File: src/rtl/avalon_sdram_arbiter.sv
// Two-host Avalon-MM arbiter in front of the SDRAM controller slave port.
// Round-robin grant with stall lock; read tags route responses in issue order.
module avalon_sdram_arbiter #(
    parameter int AVS_AW          = 24,
    parameter int AVS_DW          = 16,
    parameter int MAX_OUTSTANDING = 8
) (
    input  logic                  clk,
    input  logic                  reset,
    input  logic                  h0_read,
    input  logic                  h0_write,
    input  logic [AVS_AW-1:0]     h0_address,
    input  logic [AVS_DW-1:0]     h0_writedata,
    input  logic [AVS_DW/8-1:0]   h0_byteenable,
    output logic                  h0_waitrequest,
    output logic [AVS_DW-1:0]     h0_readdata,
    output logic                  h0_readdatavalid,
    input  logic                  h1_read,
    input  logic                  h1_write,
    input  logic [AVS_AW-1:0]     h1_address,
    input  logic [AVS_DW-1:0]     h1_writedata,
    input  logic [AVS_DW/8-1:0]   h1_byteenable,
    output logic                  h1_waitrequest,
    output logic [AVS_DW-1:0]     h1_readdata,
    output logic                  h1_readdatavalid,
    output logic                  m_read,
    output logic                  m_write,
    output logic [AVS_AW-1:0]     m_address,
    output logic [AVS_DW-1:0]     m_writedata,
    output logic [AVS_DW/8-1:0]   m_byteenable,
    input  logic                  m_waitrequest,
    input  logic [AVS_DW-1:0]     m_readdata,
    input  logic                  m_readdatavalid,
    output logic                  err_orphan
);
    localparam int PW = (MAX_OUTSTANDING > 1) ? $clog2(MAX_OUTSTANDING) : 1;
    localparam int CW = PW + 1;

    logic          r_prio;
    logic          r_lock;
    logic          r_lock_id;
    logic          r_err;
    logic [CW-1:0] r_count;
    logic [PW-1:0] r_wptr;
    logic [PW-1:0] r_rptr;
    logic          r_tag [MAX_OUTSTANDING];

    logic w_full;
    logic w_empty;
    logic w_rd0;
    logic w_rd1;
    logic w_cand0;
    logic w_cand1;
    logic w_gv;
    logic w_gid;
    logic w_accept;
    logic w_push;
    logic w_pop;
    logic w_head;

    assign w_full  = (r_count == CW'(MAX_OUTSTANDING));
    assign w_empty = (r_count == '0);
    assign w_head  = r_tag[r_rptr];

    // Write wins when a host raises read and write together.
    assign w_rd0   = h0_read & ~h0_write;
    assign w_rd1   = h1_read & ~h1_write;
    assign w_cand0 = (h0_read | h0_write) & ~(w_rd0 & w_full);
    assign w_cand1 = (h1_read | h1_write) & ~(w_rd1 & w_full);

    always_comb begin
        w_gv  = 1'b0;
        w_gid = 1'b0;
        if (reset) begin
            w_gv = 1'b0;
        end else if (r_lock) begin
            w_gv  = 1'b1;
            w_gid = r_lock_id;
        end else if (w_cand0 && w_cand1) begin
            w_gv  = 1'b1;
            w_gid = r_prio;
        end else if (w_cand0) begin
            w_gv  = 1'b1;
        end else if (w_cand1) begin
            w_gv  = 1'b1;
            w_gid = 1'b1;
        end
    end

    assign m_read       = w_gv & (w_gid ? w_rd1 : w_rd0);
    assign m_write      = w_gv & (w_gid ? h1_write : h0_write);
    assign m_address    = w_gid ? h1_address : h0_address;
    assign m_writedata  = w_gid ? h1_writedata : h0_writedata;
    assign m_byteenable = w_gid ? h1_byteenable : h0_byteenable;

    assign w_accept = (m_read | m_write) & ~m_waitrequest;
    assign w_push   = w_accept & m_read;
    assign w_pop    = m_readdatavalid & ~w_empty;

    assign h0_waitrequest = ~(w_gv & ~w_gid & ~m_waitrequest);
    assign h1_waitrequest = ~(w_gv &  w_gid & ~m_waitrequest);

    assign h0_readdata      = m_readdata;
    assign h1_readdata      = m_readdata;
    assign h0_readdatavalid = ~reset & w_pop & ~w_head;
    assign h1_readdatavalid = ~reset & w_pop &  w_head;
    assign err_orphan       = r_err;

    always_ff @(posedge clk) begin
        if (reset) begin
            r_prio    <= 1'b0;
            r_lock    <= 1'b0;
            r_lock_id <= 1'b0;
            r_err     <= 1'b0;
            r_count   <= '0;
            r_wptr    <= '0;
            r_rptr    <= '0;
        end else begin
            if (w_accept) begin
                r_lock <= 1'b0;
                r_prio <= ~w_gid;
            end else if (m_read | m_write) begin
                // Hold the stalled host's request stable on the master port.
                r_lock    <= 1'b1;
                r_lock_id <= w_gid;
            end
            if (m_readdatavalid && w_empty) begin
                r_err <= 1'b1;
            end
            if (w_push) begin
                r_wptr <= r_wptr + PW'(1);
            end
            if (w_pop) begin
                r_rptr <= r_rptr + PW'(1);
            end
            if (w_push && !w_pop) begin
                r_count <= r_count + CW'(1);
            end else if (w_pop && !w_push) begin
                r_count <= r_count - CW'(1);
            end
        end
    end

    always_ff @(posedge clk) begin
        if (!reset && w_push) begin
            r_tag[r_wptr] <= w_gid;
        end
    end
endmodule
File: config.mk
export PLATFORM = ihp-sg13g2
export DESIGN_NAME = avalon_sdram_arbiter
export DESIGN_NICKNAME = d
export VERILOG_FILES = /design/src/rtl/avalon_sdram_arbiter.sv
export SDC_FILE = /design/constraint.sdc
export NUM_CORES = 1
export LEC_CHECK = 0
export BUFFER_PORTS_ARGS = -buffer_cell sg13g2_buf_1
export CAP_MARGIN = 20
export CORE_ASPECT_RATIO = 2
export CORE_MARGIN = 20
export CORE_UTILIZATION = 38
export DETAILED_ROUTE_END_ITERATION = 16
export PLACE_DENSITY = 0.82
export SYNTH_ARGS = -nofsm -noshare
export SYNTH_HDL_FRONTEND = slang
export SYNTH_SLANG_ARGS = --single-unit
File: constraint.sdc
create_clock -name clk -period 2.5 [get_ports clk]
set_input_delay 0.75 -clock clk [delete_from_list [all_inputs] [get_ports clk]]
set_output_delay 0.75 -clock clk [all_outputs]
set_load 0.02 [all_outputs]
-- Word level (Yosys, flattened, before mapping)
Memories as Yosys holds them, arrays and structs flattened. A register that Yosys moved wholly into a read port is not among the register bits.
Index checks and enable logic that the tools add are counted.
W data, S select, Z words.
- register bits after elaboration: 14
- memories kept: 1
- bits in writable memories: 8
- output and inout port bits: 81
- input port bits: 108
- equal/unequal tests: 1
- muxes and demuxes: 20
- reduce and logical (&&, ||, !) cells: 12
- $add $sub $neg: 4
- bitwise gates (word level): 33
- memories (memory ; depth ; width ; rd ports ; clocked after memory_dff ; write ports ; RTL line ; source):
    r_tag ; 8 ; 1 ; 1 ; 1 ; 1 ; 46 ; logic r_tag [MAX_OUTSTANDING];
- operators with widths (operator ; count):
    $mux W24 ; 1
    $and A1 B1 Y1 ; 18
    $mux W16 ; 1
    $mux W1 ; 13
    $not A1 Y1 ; 12
    $mux W4 ; 2
    $add A3 B1 Y3 const B ; 2
    $mux W3 ; 2
    $logic_and A1 B1 Y1 ; 5
    $add A4 B1 Y4 const B ; 1
    $eq A4 B4 Y1 const B ; 1
    $logic_not A4 Y1 ; 1
    $sub A4 B1 Y4 const B ; 1
    $logic_not A1 Y1 ; 3
    $or A1 B1 Y1 ; 3
    $mux W2 ; 1
    $reduce_and A2 Y1 ; 1
    $reduce_bool A2 Y1 ; 1
    $reduce_or A2 Y1 ; 1

-- Logic depth before layout (Yosys ltp)
Gate-level depths: netlist (run 1).
- depth in word-level cells: 19
- depth in mapped cells: 9
- gate-level depth less buffers: 6

-- Least setup slack after synthesis (run 1)
No wires, ideal clock.
- path kind: input-to-output
- start point: input port h0_write
- end point: output port m_address[0]
- setup slack: 0.001 ns
- arrival time: 1.749 ns
- cell stages on the path: 8
- cells stage by stage: nor2b_1 or3_1 a221oi_1 buf_4 and2_1 buf_2 buf_8 mux2_1
- cells in the longest elaborated chain, start to end: 10
- elaborated cells between the ends (all ways): 12
- classes of those cells: mux: 5; bitwise: 6; reduce/logical: 1
- ends and longest elaborated chain (item ; RTL line ; source):
    from (decl) ; 11 ; input logic h0_write,
    $not A1 Y1 ; 66 ; assign w_rd0 = h0_read & ~h0_write;
    $and A1 B1 Y1 ; 66 ;
    $and A1 B1 Y1 ; 68 ; assign w_cand0 = (h0_read | h0_write) & ~(w_rd0 & w_full);
    $not A1 Y1 ; 68 ;
    $and A1 B1 Y1 * ; 68 ;
    $mux W1 or $logic_and A1 B1 Y1 (tied branches) ; 82, 79 ;
    $mux W1 * ; 79 ; end else if (w_cand0 && w_cand1) begin
    $mux W1 * ; 76 ; end else if (r_lock) begin
    $mux W1 * ; 74 ; if (reset) begin
    $mux W24 * ; 92 ; assign m_address = w_gid ? h1_address : h0_address;
    to (decl) ; 28 ; output logic [AVS_AW-1:0] m_address,
Every way passes the cells marked *; elsewhere a longest branch is shown, timed or not.

-- Final worst setup path (run 1)
- start point: input port h1_write
- end point: output port m_writedata[12]
- cells in the longest elaborated chain, start to end: 11
- elaborated cells between the ends (all ways): 13
- classes of those cells: mux: 6; bitwise: 6; reduce/logical: 1
- ends and longest elaborated chain (item ; RTL line ; source):
    from (decl) ; 19 ; input logic h1_write,
    $not A1 Y1 ; 67 ; assign w_rd1 = h1_read & ~h1_write;
    $and A1 B1 Y1 ; 67 ;
    $and A1 B1 Y1 ; 69 ; assign w_cand1 = (h1_read | h1_write) & ~(w_rd1 & w_full);
    $not A1 Y1 ; 69 ;
    $and A1 B1 Y1 * ; 69 ;
    $mux W1 ; 84 ; end else if (w_cand1) begin
    $mux W1 ; 82 ; end else if (w_cand0) begin
    $mux W1 * ; 79 ;
    $mux W1 * ; 76 ;
    $mux W1 * ; 74 ;
    $mux W16 * ; 93 ; assign m_writedata = w_gid ? h1_writedata : h0_writedata;
    to (decl) ; 29 ; output logic [AVS_DW-1:0] m_writedata,
Marks and branches as above.

==> results of run 1 <==
## worst max-delay path: cells and delay by family
| kind | cells | cell delay (ps) |
|---|---|---|
| buf+inv | 5 | 420 |
| simple gates | 3 | 340 |
| mux | 1 | 170 |
| compound gates | 1 | 150 |
## cell families after synthesis
kind of cell	synth area share, %
and+or+nand+nor	16.8
muxes	30.8
buffers and inverters	13.4
DFF	32.3
AOI/OAI and AO/OA	4.60
xor gates and xnor gates	1.92
other	0.192
## path summary, 6_finish.rpt
path,slack [ps],cells after the start,endpoint,start
setup reg to reg,840,8,r_tag[2]$_DFFE_PP_,r_count[0]$_SDFFE_PP0P_
hold / removal,300,2,err_orphan$_SDFFE_PP0P_,err_orphan$_SDFFE_PP0P_
setup / recovery,-70,10,m_writedata[12],h1_write
hold reg to reg,300,2,err_orphan$_SDFFE_PP0P_,err_orphan$_SDFFE_PP0P_
## routing by layer
layer   track usage [%]  vias to the layer above
Metal1                -                     1071
Metal2             19.0                      935
Metal3             10.1                       61
Metal4            0.331                        0
Metal5                0                        -
## final cells by class
| class | instances | area, µm² | area share (%) |
|---|---|---|---|
| inverter | 12 | 65.3 | 1.22 |
| sequential | 25 | 1220 | 22.8 |
| multi-input combinational | 149 | 2060 | 38.4 |
| clock buffer | 5 | 72.6 | 1.35 |
| clock inverter | 3 | 16.3 | 0.304 |
| tie | 25 | 181 | 3.38 |
| timing repair buffer | 170 | 1740 | 32.5 |
## cell usage in the layout (no fill, tap or decap), types with 3 or more instances in the layout
| cell | instances |
|---|---|
| nand2_1 | 8 |
| or3_1 | 3 |
| nor2b_1 | 5 |
| a21oi_1 | 5 |
| buf_4 | 8 |
| nor4_1 | 3 |
| inv_1 | 15 |
| buf_8 | 14 |
| buf_2 | 37 |
| buf_1 | 111 |
| o21ai_1 | 7 |
| nand3_1 | 3 |
| xnor2_1 | 4 |
| nor3_2 | 4 |
| buf_16 | 5 |
| nor3_1 | 3 |
| mux2_1 | 59 |
| dfrbpq_1 | 25 |
| tiehi | 25 |
| nor2_1 | 18 |
## repair_timing
item / CTS / global route
setup endpoints to repair: 40 / 44
pin swaps: 2 / 0
setup buffers: 2 / 2
resized for setup: 54 / 24
## power breakdown
part	internal (mW)	total, mW	switching (mW)
clock	0.0777	0.169	0.0911
sequential	0.609	0.639	0.0292
combinational	0.227	0.415	0.187
total	0.914	1.22	0.307
## metrics by stage
| stage | setup WS (ps) | util (%) | hold slack [ps] |
|---|---|---|---|
| finish | -73.0 | 56.2 | 298 |
| global route | -148 | 56.2 | 323 |
| CTS | -70.6 | 53.3 | 311 |
| detailed placement | -287 | 50.6 | 294 |
| global placement | -86.4 | 50.6 | 280 |
| floorplan | 0.746 | - | 298 |
==> metrics, run 1 <==
IO Pins=between 150 and 200; fin crit period=about 2600 ps; wire length on Metal4=318 µm; synth cell count leaders=59 x mux2_1, 34 x buf_1, 25 x dfrbpq_1; FMAX=roughly 0.39 GHz; Worst Clk Skew=around 8 ps; final wirelength=~11,000 µm; peak supply drop=3.20 mV; Clock Latency Late Sink=200 ps; critical path's most frequent cell=buf_8; # clock sinks=25; status=complete, but fails checks; failing checks=setup timing; RSZ-0062 raised after global routing=yes; fraction of layout cells with a size suffix above 1=20.3%; CTS Hold Bufs=0; cell total after placement=around 380; total congestion overflow=0; Largest stage delay, worst path=~170 ps; Synth cell types=35; Initial Util=between 30% and 40%; half-perimeter wire length after detailed placement=9300 µm; Area Overhead vs Synth=41.6%; ANT cells=0; Die H=~180 µm; synth top area cells=dfrbpq_1 32%, mux2_1 28%, buf_1 6.5%, nor2_1 3.6%, buf_8 3.1%; Tcrit/Tclk final=103%; max-fanout violation count=0; Syn. warnings=1; initial DRC count=110; Placed Area=4830 µm²; worst path arrival time=roughly 1800 ps; H-tree depth=2; vias=a little over 2,000; Setup crit end kind=primary output; DRC=0; design area=roughly 5400 µm²; Hold WC Path Type=reg -> reg; Layout Nets=496; total power=approximately 1.2 mW; die width=111 µm; Rows=36; sequential area share after synthesis=32.3%; CTS max path bufs=2; Max Used Layer=Metal4; post-synth top area cell=dfrbpq_1; PD cells=approximately 230 nW/µm²; DR vias/cell=~5.3; Slew HR=92.1%; CP Max Fanout=5; Placer Congestion=approximately 0.65; top cell type's share of synthesized area=32.3%; GRT Resource Usage Total=under 10%; Synth Register Bits=25; Worst-Margin Slew=199 ps; final setup violation count=between 40 and 50; number of max-cap violations=0; Setup CP Type=in -> out; area of the mapped netlist=~3800 µm²; Tap Count=0; Buffers on Ports=140; most common cell in the synthesized netlist=mux2_1; CP required=approximately 1800 ps; post-layout worst setup margin=-73.0 ps; Max Slew Vio Count=0; first-pass GRT wire length=around 15,000 µm; final setup TNS=-2080 ps; Mapped Cells=230; Avg Inst Size Synth=16.5 µm²; die area=between 20,000 and 25,000 µm²; largest net degree at the start of global routing=9; Non-Filler Instances=389; Lkg Pwr=302 nW; Startpoint Class=input port; crit-path cells=buf_1, nor2_2, or3_1, a221oi_1, and2_2, buf_8, buf_1, buf_8, mux2_1, buf_8; TritonCTS clock tree=done; clock slew at reported path FFs=about 50 ps; Antenna Nets Post-Route=0; drt first pass iters=4; TritonCTS Buffers=5; fill count=517; average wire per cell in the routed design=~28 µm; Metal3 wire len=between 4000 and 5000 µm; CORE AREA=about 9500 µm²; CTS Root Cell=buf_4; Metal2 wire length=~5900 µm; initial antenna violation count=0; vias in the first global route=2,056; final hold viol count=0; ys flop type=dfrbpq_1; Crit-path slowest cell=mux2_1
Note: power is estimated with default switching activity, not from simulation.
==> run 2: changes to the inputs <==
==> config.mk (replaced) <==
export PLATFORM = ihp-sg13g2
export DESIGN_NAME = avalon_sdram_arbiter
export DESIGN_NICKNAME = d
export VERILOG_FILES = /design/src/rtl/avalon_sdram_arbiter.sv
export SDC_FILE = /design/constraint.sdc
export NUM_CORES = 1
export LEC_CHECK = 0
export ABC_AREA = 1
export CAP_MARGIN = 20
export CORE_MARGIN = 20
export CORE_UTILIZATION = 57
export DETAILED_ROUTE_END_ITERATION = 16
export DONT_BUFFER_PORTS = 1
export PLACE_DENSITY = 0.81
export SYNTH_ARGS = -nofsm -noshare
export SYNTH_HDL_FRONTEND = slang
export SYNTH_SLANG_ARGS = --single-unit
==> run 2 against run 1 <==
The run now ends clean. Final area down 28%. Clock skew shrank 3.0 ps. Highest routed layer is now Metal5. Critical path type unchanged. Via count decreased by 22%. Wire length down 23%. Worst setup slack better by 140 ps.
==> metrics, run 2 <==
Placer Congestion=0.635 (-2.1%); vias=1,613 (-22%); synth top area cells=dfrbpq_1 35%, mux2_1 22%, buf_1 7.8%, nand2_1 5.4%, nor2_1 4.5%; first-pass GRT wire length=11,800 µm (-23%); Clock power frac=12.7% (-1.1 points); r2r worst-path depth=18 (+10); cell total after placement=253 (-33%); CP Max Fanout=8 (+3); total net switching power=0.364 mW (+18%); total power=1.27 mW (+3.8%); CORE AREA=5910 µm² (-38%); vias in the first global route=1,534 (-25%); status=finished clean; average wire per cell in the routed design=31.3 µm (+11%); synth cell count leaders=42 x mux2_1, 38 x buf_1, 26 x nand2_1; Critical Path Stages=11 (+1); max-fanout violation count=0 (unchanged); Buffers on Ports=0 (-100%); Die H=119 µm (-35%); critical path's most frequent cell=buf_16; Rows=20 (-44%); Initial Util=59.6% (+20 points); CTS Root Cell=buf_4; Layout Nets=378 (-24%); FMAX=0.412 GHz (+5.9%); Avg Inst Size Synth=13.7 µm² (-17%); Crit-path slowest cell=mux2_2; number of max-cap violations=0 (unchanged); ys flop type=dfrbpq_1; Tap Count=0 (unchanged); fraction of layout cells with a size suffix above 1=11.1% (-9.2 points); Synth cell types=21 (-40%); hold slack=294 ps (-4.45 ps); TritonCTS clock tree=done; Worst Clk Skew=4.89 ps (-3.01 ps); Buf+Inv Stages, Crit Path=6 (+1); hold wc startpoint=r_tag[6]$_DFFE_PP_; Largest stage delay, worst path=180 ps (about the same); Lkg Pwr=148 nW (-51%); Tcrit/Tclk final=97.2% (-5.7 points); Startpoint Class=input port; half-perimeter wire length after detailed placement=7360 µm (-21%); worst path arrival time=1680 ps (-140 ps); fill count=309 (-40%); Logic pwr share=34.7% (+0.8 points); H-tree depth=2 (unchanged); drt first pass iters=4 (unchanged); GRT Resource Usage Total=7.73% (+0.66 points); # clock sinks=25 (unchanged); sequential area share after synthesis=34.7% (+2.4 points); final setup violation count=0 (-100%); Max Slew Vio Count=0 (unchanged); most common cell in the synthesized netlist=mux2_1; die area=14,100 µm² (-30%); post-synth top area cell=dfrbpq_1; CTS max path bufs=2 (unchanged); Sequential Power Share=52.6% (+0.3 points); TritonCTS Buffers=5 (unchanged); Clock Latency Late Sink=190 ps (about the same); Setup crit end kind=primary output; DR vias/cell=5.95 (+12%); Synth Register Bits=25 (unchanged); initial antenna violation count=0 (unchanged); initial DRC count=88 (-20%); RR Startpoint=r_count[0]$_SDFFE_PP0P_; crit-path cells=nor2_2, inv_2, a21oi_2, nor2_2, nand3_1, buf_8, buf_16, buf_16, buf_16, buf_16, mux2_2; clock slew at reported path FFs=40 ps (about the same); fin crit period=2430 ps (-143 ps); commonest non-fill, non-tap cells in the layout=34 x mux2_1, 26 x inv_1, 26 x nand2_1; post-layout worst setup margin=70.0 ps (+143 ps); area of the mapped netlist=3530 µm² (-6.9%); Area Overhead vs Synth=9.01%; Setup CP Type=in -> out; total congestion overflow=0 (unchanged); P_int=0.904 mW (-1.1%); worst setup path end=m_address[3]; delay-heaviest family, CP=buffers and inverters; Worst-Margin Slew=340 ps (+141 ps); peak supply drop=3.12 mV (-2.6%); largest net degree at the start of global routing=14 (+5); CP required=1750 ps (about the same); Non-Filler Instances=271 (-30%); worst slack, placed=-2.66 ps (+284 ps); die width=119 µm (+7.3%); Mapped Cells=257 (+12%); commonest non-fill, non-tap cell in the layout=mux2_1; Slew HR=86.5% (-5.6 points); top cell type's share of synthesized area=34.7% (+2.4 points); final setup TNS=0 ps (+2080 ps); DRC=0 (unchanged); CTS Hold Bufs=0 (unchanged); Antenna Nets Post-Route=0 (unchanged); IO Pins=189 (unchanged); final wirelength=8480 µm (-23%); PD cells=330 nW/µm² (+45%); Net Sw Frac=28.7% (+3.5 points); final hold viol count=0 (unchanged); ANT cells=0 (unchanged); R2R Path End=r_count[3]$_SDFFE_PP0P_; CP startpoint=h1_write; Hold WC Path Type=reg -> reg; Reg2Reg Setup Slack=560 ps (-280 ps); Syn. warnings=1 (unchanged)
## run 2: cell types whose count changed after synthesis, sizes merged, moves of 6 or more
| cell | before | now |
|---|---|---|
| a21oi | 5 | 15 |
| inv | 12 | 24 |
| mux2 | 60 | 42 |
| nand2 | 9 | 28 |
| nand3 | 3 | 13 |
| nor2 | 19 | 25 |
| o21ai | 7 | 17 |
## run 2: worst min-delay path by stage
stage | slack, ps | depth (start not counted) | to
floorplan | 270 | 2 | r_tag[2]$_DFFE_PP_
global placement | 280 | 2 | r_tag[6]$_DFFE_PP_
detailed placement | 280 | 2 | r_tag[2]$_DFFE_PP_
CTS | 300 | 2 | r_tag[2]$_DFFE_PP_
global route | 310 | 2 | r_tag[1]$_DFFE_PP_
finish | 290 | 2 | r_tag[6]$_DFFE_PP_
## run 2: logic make-up (layout without fill, tap and decap cells)
| kind of cell | after synthesis | in the layout | share of synthesized area [%] |
|---|---|---|---|
| simple gates | 93 | 93 | 22.3 |
| buf+inv | 63 | 53 | 12.2 |
| mux | 42 | 42 | 21.6 |
| compound gates | 32 | 32 | 8.54 |
| flops | 25 | 25 | 34.7 |
| other cells | 1 | 25 | 0.206 |
| xor+xnor | 1 | 1 | 0.412 |
## run 2: power by group through the flow
stage          combinational, mW  clock, mW  sequential, mW
6_report                   0.440      0.161           0.667
5_1_grt                    0.478      0.178           0.671
4_1_cts                    0.425      0.167           0.668
3_5_place_dp               0.422          0           0.676
3_3_place_gp               0.413          0           0.676
2_1_floorplan              0.360          0           0.666
## run 2: metal layers
layer	up-vias	wire [µm]	track usage [%]
Metal5	-	16	0
Metal4	2	191	0.274
Metal3	35	3760	11.7
Metal2	732	4510	20.1
Metal1	844	-	-
## run 2: through the flow
stage	util, %	cell area [µm²]
final	65.0	3840
after global routing	65.0	3840
after CTS	63.2	3740
after detailed placement	61.4	3630
after global placement	61.4	3630
after floorplan	-	3700
## run 2: area by class of cell
class / count / area (µm²) / share of cell area, %
clock buffers: 5 / 72.6 / 1.89
tie cells: 25 / 181 / 4.72
flip-flops and latches: 25 / 1220 / 31.9
multi-input cells: 168 / 1890 / 49.1
clock inverters: 3 / 16.3 / 0.425
inverters: 24 / 132 / 3.45
repair buffers: 21 / 330 / 8.59
## run 2: worst register-to-register path: cells and delay by family, from the launching register on
family          cells  stage delay (ps)
buf+inv             2              260
simple gates       14             1110
flops               1              250
compound gates      2              200
## run 2: repair_timing
item	in CTS	in global routing
setup endpoints to repair	8	22
gates resized for setup	0	13
pin swaps	1	2
setup buffers	2	9
